===== src/rtl/div_issue_ctrl.sv =====
// Issue/response sequencer for the 32-bit iterative divider: handles RV32M
// special cases, a one-entry DIV/REM result cache and flush/drain of runs.
module div_issue_ctrl #(
  parameter int WIDTH    = 32,
  parameter bit CACHE_EN = 1'b1
) (
  input  logic             clk,
  input  logic             rst_n,
  input  logic             req_valid,
  output logic             req_ready,
  input  logic [1:0]       req_op,
  input  logic [WIDTH-1:0] req_rs1,
  input  logic [WIDTH-1:0] req_rs2,
  input  logic [4:0]       req_rd,
  input  logic             flush,
  output logic             rsp_valid,
  input  logic             rsp_ready,
  output logic [WIDTH-1:0] rsp_data,
  output logic [4:0]       rsp_rd,
  output logic             div_start,
  output logic             div_sign,
  output logic [WIDTH-1:0] div_dividend,
  output logic [WIDTH-1:0] div_divisor,
  input  logic [WIDTH-1:0] div_quotient,
  input  logic [WIDTH-1:0] div_remainder,
  input  logic             div_busy
);

  typedef enum logic [2:0] {IDLE, ISSUE, WAIT, RESP, DRAIN} state_t;

  localparam logic [WIDTH-1:0] ONES = '1;
  localparam logic [WIDTH-1:0] MIN  = {1'b1, {(WIDTH-1){1'b0}}};

  state_t           state;
  logic             op_rem;
  logic             cache_valid;
  logic             cache_sign;
  logic [WIDTH-1:0] cache_rs1;
  logic [WIDTH-1:0] cache_rs2;
  logic [WIDTH-1:0] cache_q;
  logic [WIDTH-1:0] cache_r;

  logic             req_sign;
  logic             req_rem;
  logic             div_zero;
  logic             overflow;
  logic             cache_hit;
  logic [WIDTH-1:0] special_val;
  logic [WIDTH-1:0] hit_val;
  logic [WIDTH-1:0] done_val;

  assign req_ready = (state == IDLE);

  // Decode the incoming request: special cases take priority over the cache.
  always_comb begin
    req_sign    = ~req_op[0];
    req_rem     = req_op[1];
    div_zero    = (req_rs2 == '0);
    overflow    = req_sign && (req_rs1 == MIN) && (req_rs2 == ONES);
    cache_hit   = CACHE_EN && cache_valid && (cache_rs1 == req_rs1) &&
                  (cache_rs2 == req_rs2) && (cache_sign == req_sign);
    special_val = div_zero ? (req_rem ? req_rs1 : ONES)
                           : (req_rem ? '0 : MIN);
    hit_val     = req_rem ? cache_r : cache_q;
    done_val    = op_rem ? div_remainder : div_quotient;
  end

  always_ff @(posedge clk or negedge rst_n) begin
    if (!rst_n) begin
      state        <= IDLE;
      op_rem       <= 1'b0;
      rsp_valid    <= 1'b0;
      rsp_data     <= '0;
      rsp_rd       <= '0;
      div_start    <= 1'b0;
      div_sign     <= 1'b0;
      div_dividend <= '0;
      div_divisor  <= '0;
      cache_valid  <= 1'b0;
      cache_sign   <= 1'b0;
      cache_rs1    <= '0;
      cache_rs2    <= '0;
      cache_q      <= '0;
      cache_r      <= '0;
    end else begin
      div_start <= 1'b0;
      case (state)
        IDLE: begin
          if (req_valid && !flush) begin
            div_dividend <= req_rs1;
            div_divisor  <= req_rs2;
            div_sign     <= req_sign;
            op_rem       <= req_rem;
            rsp_rd       <= req_rd;
            if (div_zero || overflow) begin
              rsp_data  <= special_val;
              rsp_valid <= 1'b1;
              state     <= RESP;
            end else if (cache_hit) begin
              rsp_data  <= hit_val;
              rsp_valid <= 1'b1;
              state     <= RESP;
            end else begin
              div_start <= 1'b1;
              state     <= ISSUE;
            end
          end
        end
        ISSUE: begin
          state <= flush ? DRAIN : WAIT;
        end
        WAIT: begin
          // A flush that coincides with completion still discards the result.
          if (flush) begin
            state <= div_busy ? DRAIN : IDLE;
          end else if (!div_busy) begin
            rsp_data    <= done_val;
            rsp_valid   <= 1'b1;
            cache_valid <= 1'b1;
            cache_sign  <= div_sign;
            cache_rs1   <= div_dividend;
            cache_rs2   <= div_divisor;
            cache_q     <= div_quotient;
            cache_r     <= div_remainder;
            state       <= RESP;
          end
        end
        RESP: begin
          if (flush || rsp_ready) begin
            rsp_valid <= 1'b0;
            state     <= IDLE;
          end
        end
        DRAIN: begin
          if (!div_busy) state <= IDLE;
        end
        default: state <= IDLE;
      endcase
    end
  end

endmodule


===== config.mk =====
export PLATFORM = ihp-sg13g2
export DESIGN_NAME = div_issue_ctrl
export DESIGN_NICKNAME = d
export VERILOG_FILES = /design/src/rtl/div_issue_ctrl.sv
export SDC_FILE = /design/constraint.sdc
export NUM_CORES = 1
export LEC_CHECK = 0
export ABC_AREA = 1
export BUFFER_PORTS_ARGS = -buffer_cell sg13g2_buf_2
export CAP_MARGIN = 20
export CORE_UTILIZATION = 35
export CTS_CLUSTER_DIAMETER = 30
export DETAILED_ROUTE_END_ITERATION = 8
export SLEW_MARGIN = 0
export SYNTH_ARGS = -nofsm -noshare
export SYNTH_HDL_FRONTEND = slang
export SYNTH_SLANG_ARGS = --single-unit

===== constraint.sdc =====
create_clock -name clk -period 3.7 [get_ports clk]
set_input_delay 0.37 -clock clk [delete_from_list [all_inputs] [get_ports clk]]
set_output_delay 0.37 -clock clk [all_outputs]
set_load 0.01 [all_outputs]

==> metrics.cfg, run 1 <==
[synth]
ys_ff_latch=238
syn_nets=1625
synth_area_mm2=0.0228
ys_types=27
yosysWarnings=1
ys_seq_area_frac=0.512
syn_avg_cell_area_um2=15.4
synth_cells=1484

[grt]
grt_max_degree=17
grt_pass1_wl_um=86100
antenna_found_initial=0
gr-total-overflow=0
grt_pass1_vias=11585
grt_usage=0.0907

[clocking]
cts_made_buffers=92
cts_resized=0
clkTransAtPathRegs_ns=0.02
cts_setup_buffers=0
insertion_delay_ns=0.40
postCtsHoldBufs=0
cts_tree=built
clock-root-buffer=buf_8
cts-htree-levels=4
numClockSinks=238
cts.path.max_buffers=3

[timing]
hold_ws_ns=0.143
tightest_slew_ns=0.318
fin_crit_sh=0.596
setup_tns_ns=0
rsz0062_at_grt=no
hold_viol_final=0
drv_fanout=1
max_freq_mhz=454
setup_viol=0
report.final.slew_viol_count=0
finalClockSkew_ns=0.00738
timing.slew.headroom=0.873
finalCriticalPeriod_ns=2.20

[drt]
drt_drc_violations_left=0
ant_nets=0
drt-initial-drc-count=632
wl_per_cell_um=30.4
firstDrtPassIters=4
dr_wl_metal3_um=26800
wl_um=59000
metal4WireLength_um=1460
vias=11105
wl_metal2_um=30700
via_per_inst=5.72

[setup_path]
cp_cell_sequence=inv_1 > nand2_1 > inv_2 > nand2_1 > buf_1 > buf_1 > buf_1 > buf_1 > buf_1 > buf_1 > nand2_1 > o21ai_1
cp_common_cell=buf_1
critical_path.max_fanout=8
path_depth=12
worstSetupEndpointType=flop
cp.required_ns=3.96
cp_top_family=buffers and inverters
start_kind=flop
cp.buffers_inverters=8
worstSetupPathType=reg -> reg
max_stage_delay_ns=0.23
arrival_ns=2.46
critPathSlowestCell=dfrbpq_1
worstRegToRegCells=12

[floorplanning]
die_w_um=290
num_rows=67
io_pins=246
core-area_mm2=0.0646
fp.dieArea_mm2=0.0842
die_h_um=290
start_util=0.353
nWellTaps=0

[layout]
finalNetCount=2027
final_common_cell=nand2_1
fillers=3828
drive_above_1_share=0.264
final_cell_mix=nand2_1, buf_2, dfrbpq_1
syn_to_final_growth_pct=33.2
diodes=0

[min_path]
hold_path_depth=2
min_path_type=in -> reg

[place]
dpl.hpwl_um=47700
portBuffers=245
gp_congestion=0.525

[power_and_ir_drop]
ir_drop_mv=17.1
power_leakage_uw=2.37
cellPowerDensity_mw_per_mm2=464

[job]
drv_cap=0

[run_status]
violations=max-fanout violations
status=finished, violations left

## flip-flops by register name, summed over array words and instances (netlist names)
signal / flops
cache_rs1: 32
div_start: 1
div_sign: 1
rsp_rd: 5
cache_r: 32
cache_valid: 1
div_dividend: 32
rsp_valid: 1
cache_rs2: 32
div_divisor: 32
op_rem: 1
rsp_data: 32
state: 3
cache_sign: 1
cache_q: 32
## layout make-up
| class | count | area, um^2 | share of cell area |
|---|---|---|---|
| flip-flops and latches | 238 | 11700 | 0.384 |
| multi-input cells | 1022 | 9520 | 0.314 |
| clock inverters | 40 | 270 | 0.00891 |
| clock buffers | 111 | 4710 | 0.155 |
| repair buffers | 388 | 3260 | 0.107 |
| inverters | 144 | 933 | 0.0307 |
## metal layers
metal   vias up  GRT usage  part of all wire
Metal1     5841          -                 -
Metal2     5076      0.218              0.52
Metal3      186      0.149              0.45
Metal4        2    0.00229             0.025
Metal5        -          0          0.000085
## cell usage after synthesis, drive strengths merged
master,count,area (um^2)
nand2,339,2700
dfrbpq,238,11700
nor2,170,1270
o21ai,151,1370
inv,144,933
a21oi,122,1110
buf,80,677
mux2,78,1420
nand3,43,390
nand2b,35,318
nor2b,35,321
xnor2,18,261
nand4,12,131
xor2,9,131
nor3,7,63.5
a22oi,1,10.8
nand3b,1,12.7
nor4,1,10.9
## stage by stage
| stage | setup slack [ns] | power, uW | instance area, um^2 | instances | util |
|---|---|---|---|---|---|
| detailed placement | 1.45 | 8640 | 25400 | 1792 | 0.393 |
| global route | 1.27 | 14700 | 30300 | 1943 | 0.470 |
| global placement | 1.53 | 8570 | 25400 | 1792 | 0.393 |
| floorplan | 2.28 | 7400 | 22800 | 1484 | - |
| CTS | 1.53 | 14100 | 30300 | 1943 | 0.470 |
| finish | 1.50 | 14100 | 30300 | 1943 | 0.470 |
## power by group
group	switching (uW)	internal, uW
clock	1360	4090
combinational	1640	1290
sequential	540	5150
## kinds of logic (layout without fill, tap and decap cells)
kind of cell           count (synthesis)  after routing  synth area share
AND/OR/NAND/NOR                      643            643             0.229
AO/OA/AOI/OAI                        274            274             0.109
flip-flops                           238            238             0.512
buffers and inverters                224            683            0.0706
multiplexers                          78             78            0.0621
XOR/XNOR                              27             27            0.0172
## worst paths after layout
| kind | to | slack, ns | from |
|---|---|---|---|
| min in group asynchronous | rsp_data[11]$_DFFE_PN0P_ | 0.28 | rst_n |
| max in group asynchronous | div_divisor[17]$_DFFE_PN0P_ | 2.35 | rst_n |
| setup / recovery | div_divisor[8]$_DFFE_PN0P_ | 1.50 | state[1]$_DFFE_PN0P_ |
| setup reg to reg | div_divisor[8]$_DFFE_PN0P_ | 1.50 | state[1]$_DFFE_PN0P_ |
| hold / removal | div_sign$_DFFE_PN0P_ | 0.14 | req_op[0] |
| hold reg to reg | cache_q[25]$_DFFE_PN0P_ | 0.29 | cache_q[25]$_DFFE_PN0P_ |
(Power assumes the default switching activity.)
==> run 2: changes to the inputs <==
--- a/config.mk
+++ b/config.mk
@@ -5,7 +5,7 @@
 export SDC_FILE = /design/constraint.sdc
 export NUM_CORES = 1
 export LEC_CHECK = 0
-export ABC_AREA = 1
+export ABC_AREA = 0
 export BUFFER_PORTS_ARGS = -buffer_cell sg13g2_buf_2
 export CAP_MARGIN = 20
 export CORE_UTILIZATION = 35
==> constraint.sdc (replaced) <==
create_clock -name clk -period 2.25 [get_ports clk]
set_input_delay 0.225 -clock clk [delete_from_list [all_inputs] [get_ports clk]]
set_output_delay 0.225 -clock clk [all_outputs]
set_load 0.01 [all_outputs]
==> run 2 against run 1 <==
  * The run still ends with max-fanout violations unresolved
  * Fmax grew 21%
  * Critical path depth fell by 5
  * Worst setup slack worse by 1.1 ns
  * Via count down 17%
  * Design area down 3.9%
  * Largest power group unchanged
  * Count of clock-buffer cells in the layout is 2 higher
  * Global-route usage up 0.057 points
  * Highest routed layer unchanged
  * Sequential power grew 66%
  * Register-to-register slack lost 1.1 ns
  * Die area shrank 6.2%
==> metrics.cfg, run 2 <==
[clocking]
numClockSinks=238  ; unchanged
clkTransAtPathRegs_ns=0.02  ; about the same
cts_setup_buffers=0  ; unchanged
cts_made_buffers=83  ; -9.8%
insertion_delay_ns=0.40  ; about the same
clock-root-buffer=buf_8
postCtsHoldBufs=8  ; +8
cts.path.max_buffers=3  ; unchanged
cts_tree=built
cts_resized=0  ; unchanged
cts-htree-levels=4  ; unchanged

[timing]
report.final.slew_viol_count=0  ; unchanged
tightest_slew_ns=0.414  ; +0.0964 ns
finalCriticalPeriod_ns=1.82  ; -0.388 ns
fin_crit_sh=0.807  ; +0.211
setup_tns_ns=0  ; unchanged
drv_fanout=1  ; unchanged
rsz0062_at_grt=no
hold_viol_final=0  ; unchanged
setup_viol=0  ; unchanged
timing.slew.headroom=0.835  ; -0.0385
finalClockSkew_ns=0.0120  ; +0.00465 ns
max_freq_mhz=551  ; +21%

[min_path]
min_from=div_remainder[14]
min_path_type=in -> reg

[setup_path]
cp_top_family=buffers and inverters
cp_common_cell=buf_1
r2r-end=cache_r[26]$_DFFE_PN0P_
arrival_ns=2.08  ; -0.38 ns
worstSetupPathType=reg -> reg
endpoint=cache_r[26]$_DFFE_PN0P_
r2r_slack_ns=0.43  ; -1.06 ns
startpoint=state[2]$_DFFE_PN0P_
cp.buffers_inverters=4  ; -4
cp_cell_sequence=nor2_1 > inv_1 > nor3_1 > buf_1 > buf_1 > buf_1 > mux2_1
critical_path.max_fanout=8  ; unchanged
critPathSlowestCell=buf_1
start_kind=flop
worstSetupEndpointType=flop
cp.required_ns=2.52  ; -1.44 ns
path_depth=7  ; -5
regToRegStartpoint=state[2]$_DFFE_PN0P_
worstRegToRegCells=7  ; -5
max_stage_delay_ns=0.26  ; +0.03 ns

[synth]
ys_seq_area_frac=0.550  ; +0.0386
ys_types=34  ; +26%
yosysWarnings=1  ; unchanged
yosys-top-cells-area=dfrbpq_1, mux2_1, o21ai_1
synth_area_mm2=0.0212  ; -7.0%
synth.most_common_cell=mux2_1
ys_ff_latch=238  ; unchanged
yosysTopAreaCellShare=0.550  ; +0.0386
synth_top_area_cell=dfrbpq_1
synth_ff_type=dfrbpq_1
syn_avg_cell_area_um2=20.9  ; +36%
syn_nets=1153  ; -29%
synth_cells=1012  ; -32%
yosys-top-cells-count=mux2_1, dfrbpq_1, o21ai_1

[floorplanning]
start_util=0.356  ; +0.00340
fp.dieArea_mm2=0.0790  ; -6.2%
die_h_um=281  ; -3.1%
io_pins=246  ; unchanged
die_w_um=281  ; -3.1%
nWellTaps=0  ; unchanged
core-area_mm2=0.0595  ; -7.9%
num_rows=64  ; -4.5%

[place]
gp_congestion=0.566  ; +7.8%
portBuffers=245  ; unchanged
placed_area_mm2=0.0238  ; -6.1%
dpl.hpwl_um=44700  ; -6.4%

[grt]
gr-total-overflow=0  ; unchanged
grt_max_degree=17  ; unchanged
grt_usage=0.0913  ; +0.000568
grt_pass1_vias=9897  ; -15%
antenna_found_initial=0  ; unchanged
grt_pass1_wl_um=80500  ; -6.5%

[drt]
drt-initial-drc-count=327  ; -48%
drt_drc_violations_left=0  ; unchanged
firstDrtPassIters=5  ; +1
wl_per_cell_um=37.6  ; +24%
via_per_inst=6.18  ; +8.2%
vias=9233  ; -17%
wl_um=56100  ; -5.0%
ant_nets=0  ; unchanged

[power_and_ir_drop]
swShare=0.222  ; -0.0297
pwr-share-clk=0.399  ; +0.012
seq_power_share=0.416  ; +0.011
pwr-share-comb=0.185  ; -0.023
cellPowerDensity_mw_per_mm2=776  ; +67%
power_leakage_uw=2.16  ; -9.0%
ir_drop_mv=11.6  ; -32%
p_int_uw=17600  ; +67%
switchingPower_uw=5020  ; +42%

[run_status]
status=finished, violations left
violations=max-fanout violations

[layout]
fillers=3289  ; -14%
final_cell_mix=buf_2, mux2_1, dfrbpq_1
diodes=0  ; unchanged
finalNetCount=1574  ; -22%
drive_above_1_share=0.272  ; +0.00843
final_common_cell=buf_2
syn_to_final_growth_pct=37.6
fin_area_mm2=0.0292  ; -3.9%
utilization=0.491  ; +0.0203

[job]
drv_cap=0  ; unchanged

-- run 2: per-stage QoR --
| step | total power, uW | setup slack (ns) | hold WS (ns) | instances |
|---|---|---|---|---|
| 6_report | 22600 | 0.434 | 0.0281 | 1493 |
| 4_1_cts | 22700 | 0.392 | 0.000844 | 1481 |
| 3_3_place_gp | 13500 | 0.282 | 0.282 | 1328 |
| 2_1_floorplan | 11800 | 0.796 | 0.285 | 1012 |
| 3_5_place_dp | 13600 | 0.277 | 0.288 | 1328 |
| 5_1_grt | 23500 | 0.269 | 0.000210 | 1493 |
-- run 2: layer usage --
metal | routed length [um] | vias to the layer above | global-route usage
Metal4 | 762 | 2 | 0
Metal3 | 26500 | 144 | 0.154
Metal5 | 3 | - | 0
Metal2 | 28900 | 4368 | 0.217
Metal1 | - | 4719 | -
-- run 2: cell type report --
cell class                      instances  area (um^2)  share of cell area
Clock buffer                          113         4800               0.165
Clock inverter                         32          216             0.00740
Inverter                               34          185             0.00635
Multi-Input combinational cell        674         8680               0.298
Sequential cell                       238        11700               0.400
Timing Repair Buffer                  402         3620               0.124
-- run 2: logic make-up (layout without fill, tap and decap cells) --
kind of cell | after synthesis | after routing | share of synthesized area
muxes | 240 | 240 | 0.206
buffers and inverters | 100 | 581 | 0.0400
DFF | 238 | 238 | 0.550
AOI/OAI and AO/OA | 141 | 141 | 0.0657
and+or+nand+nor | 256 | 256 | 0.113
xor gates and xnor gates | 37 | 37 | 0.0253
-- run 2: power groups by stage --
stage                     registers (uW)  logic [uW]  clock network (uW)
after floorplan                     9250        2540                   0
after global placement              9410        4120                   0
after detailed placement            9440        4180                   0
after CTS                           9430        4220                9050
after global routing                9600        4590                9280
final                               9420        4200                9030
-- run 2: worst min path at each step --
stage | cells past startpoint | slack (ns) | to
after floorplan | 1 | 0.29 | cache_valid$_DFFE_PN0P_
after global placement | 2 | 0.28 | div_dividend[21]$_DFFE_PN0P_
after detailed placement | 2 | 0.29 | div_dividend[17]$_DFFE_PN0P_
after CTS | 2 | 0.0008 | cache_r[14]$_DFFE_PN0P_
after global routing | 2 | 0.0002 | cache_r[23]$_DFFE_PN0P_
final | 2 | 0.03 | cache_r[14]$_DFFE_PN0P_
==> run 3: changes to the inputs <==
--- a/config.mk
+++ b/config.mk
@@ -5,7 +5,7 @@
 export SDC_FILE = /design/constraint.sdc
 export NUM_CORES = 1
 export LEC_CHECK = 0
-export ABC_AREA = 0
+export ABC_AREA = 1
 export BUFFER_PORTS_ARGS = -buffer_cell sg13g2_buf_2
 export CAP_MARGIN = 20
 export CORE_UTILIZATION = 35
==> constraint.sdc (replaced) <==
create_clock -name clk -period 1.8 [get_ports clk]
set_input_delay 0.18 -clock clk [delete_from_list [all_inputs] [get_ports clk]]
set_output_delay 0.18 -clock clk [all_outputs]
set_load 0.01 [all_outputs]
==> run 3 against run 2 <==
  * The flow still finishes with violations (max-fanout violations)
  * Combinational power up 51%
  * Power is 28% higher
  * Global-route usage is 0.16 points higher
  * Final cell count up 40%
  * Critical path depth is 7 higher
  * Register-to-register slack worse by 0.23 ns
  * Core utilization is 1.4 points higher
  * Sequential power grew 24%
  * Design area is 12% higher
  * Clock skew down 0.0018 ns
  * Count of clock-buffer cells in the layout decreased by 9
  * Sequential cell count unchanged
  * Largest power group unchanged
==> metrics.cfg, run 3 (synthesis results as in run 1) <==
[run_status]
status=finished, violations left
violations=max-fanout violations

[floorplanning]
io_pins=246  ; unchanged
core-area_mm2=0.0646  ; +8.6%
nWellTaps=0  ; unchanged
fp.dieArea_mm2=0.0842  ; +6.6%
num_rows=67  ; +4.7%
die_w_um=290  ; +3.2%
start_util=0.353  ; -0.00340
die_h_um=290  ; +3.2%

[drt]
dr_wl_metal3_um=27100  ; +2.3%
vias=11632  ; +26%
metal4WireLength_um=1410  ; +85%
ant_nets=0  ; unchanged
wl_per_cell_um=28.9  ; -23%
wl_um=60600  ; +8.0%
via_per_inst=5.56  ; -10%
drt_drc_violations_left=0  ; unchanged
firstDrtPassIters=5  ; unchanged
drt-initial-drc-count=611  ; +87%
wl_metal2_um=32100  ; +11%

[place]
gp_congestion=0.526  ; -7.1%
portBuffers=245  ; unchanged
placed_area_mm2=0.0258  ; +8.1%
dpl.cell_count=1828  ; +38%
dpl.hpwl_um=48400  ; +8.2%

[power_and_ir_drop]
swShare=0.250  ; +0.0283
pwr-share-comb=0.219  ; +0.034
power_leakage_uw=2.29  ; +6.2%
switchingPower_uw=7250  ; +44%
cellPowerDensity_mw_per_mm2=890  ; +15%
pwr-share-clk=0.377  ; -0.022
seq_power_share=0.404  ; -0.012
ir_drop_mv=18.0  ; +55%
p_int_uw=21700  ; +23%

[min_path]
worst_hold_path.endpoint=div_dividend[30]$_DFFE_PN0P_
min_from=req_rs1[30]
hold_path_depth=3  ; +1
min_path_type=in -> reg

[setup_path]
worstSetupPathType=in -> reg
cp.required_ns=2.08  ; -0.44 ns
start_kind=input port
worstRegToRegCells=12  ; +5
r2r-end=rsp_data[0]$_DFFE_PN0P_
regToRegStartpoint=cache_rs2[30]$_DFFE_PN0P_
r2r_slack_ns=0.20  ; -0.23 ns
cp_common_cell=nand3_1
critPathSlowestCell=dlygate4sd3_1
arrival_ns=1.92  ; -0.16 ns
max_stage_delay_ns=0.36  ; +0.10 ns
critical_path.max_fanout=7  ; -1
cp_cell_sequence=dlygate4sd3_1 > buf_2 > xor2_1 > nor2_1 > nand2_1 > nor2_1 > nand2_1 > nor2b_2 > nand3_1 > nand3_1 > buf_4 > buf_1 > nand3_1 > nand2_2
worstSetupEndpointType=flop

[timing]
finalCriticalPeriod_ns=1.64
tightest_slew_ns=0.310  ; -0.104 ns
fin_crit_sh=0.912
drv_fanout=1  ; unchanged
setup_tns_ns=0  ; unchanged
finalClockSkew_ns=0.0102  ; -0.00183 ns
rsz0062_at_grt=no
hold_viol_final=0  ; unchanged
setup_viol=0  ; unchanged
max_freq_mhz=609
report.final.slew_viol_count=0  ; unchanged
timing.slew.headroom=0.876  ; +0.0415

[clocking]
cts_made_buffers=87  ; +4.8%
cts-htree-levels=4  ; unchanged
clock-root-buffer=buf_8
clkTransAtPathRegs_ns=0.02  ; about the same
insertion_delay_ns=0.40  ; about the same
cts.path.max_buffers=3  ; unchanged
cts_tree=built
numClockSinks=238  ; unchanged

[layout]
fin_area_mm2=0.0326  ; +12%
final_cell_mix=nand2_1, buf_2, dfrbpq_1
drive_above_1_share=0.248  ; -0.0240
syn_to_final_growth_pct=42.9
finalNetCount=2178  ; +38%
final_cells=2093  ; +40%
diodes=0  ; unchanged
final_common_cell=nand2_1

[grt]
grt_usage=0.0929  ; +0.00159
gr-total-overflow=0  ; unchanged
grt_pass1_wl_um=89000  ; +11%
antenna_found_initial=0  ; unchanged
grt_pass1_vias=12081  ; +22%
grt_max_degree=17  ; unchanged

[job]
drv_cap=0  ; unchanged

[run 3: metrics by stage]
step	setup WS [ns]	utilization	hold WS, ns	total power (uW)
global placement	0.0440	0.399	0.276	17800
finish	0.158	0.504	0.0258	29000
detailed placement	0.0512	0.399	0.279	17900
CTS	0.109	0.504	0.00281	29100
floorplan	0.559	-	0.262	15200
global route	0.00516	0.504	0.00464	30200
[run 3: worst max-delay path, delay by kind of cell]
kind	cells	cell delay, ns
xor+xnor	1	0.13
buf+inv	4	0.72
simple gates	9	0.89
[run 3: worst max-delay path by stage]
stage / startpoint / end / slack, ns / cells past startpoint
4_1_cts: req_rs2[4] / rsp_data[14]$_DFFE_PN0P_ / 0.11 / 15
3_3_place_gp: req_rs2[4] / rsp_data[25]$_DFFE_PN0P_ / 0.04 / 14
2_1_floorplan: cache_rs1[21]$_DFFE_PN0P_ / rsp_data[0]$_DFFE_PN0P_ / 0.56 / 15
3_5_place_dp: req_rs2[4] / rsp_data[26]$_DFFE_PN0P_ / 0.05 / 14
5_1_grt: req_rs2[4] / rsp_data[21]$_DFFE_PN0P_ / 0.005 / 15
6_report: req_rs2[30] / rsp_data[0]$_DFFE_PN0P_ / 0.16 / 14
[run 3: timing repair]
| item | 4_1_cts | 5_1_grt |
|---|---|---|
| resized for setup | 0 | 3 |
| setup endpoints to repair | 0 | 25 |
| setup buffers | 0 | 2 |
| endpoints found under the hold margin | 118 | 0 |
| hold buffers | 118 | 0 |
[run 3: area by class of cell]
cell class | instances | area [um^2]
Inverter | 144 | 933
Multi-Input combinational cell | 1022 | 9520
Clock inverter | 41 | 250
Timing Repair Buffer | 544 | 5590
Clock buffer | 104 | 4610
Sequential cell | 238 | 11700
Fill cell | 3603 | 32000
[run 3: power by group through the flow]
stage / clock (uW) / combinational (uW) / sequential (uW)
floorplan: 0 / 3640 / 11600
CTS: 11000 / 6400 / 11700
global placement: 0 / 6090 / 11700
detailed placement: 0 / 6190 / 11700
global route: 11300 / 7060 / 11900
finish: 10900 / 6340 / 11700
[run 3: routing by layer]
layer | up-vias | global-route usage | share of wire
Metal2 | 5322 | 0.226 | 0.53
Metal1 | 6128 | - | -
Metal3 | 180 | 0.150 | 0.45
Metal4 | 2 | 0.00320 | 0.023
Metal5 | - | 0 | 0.00046
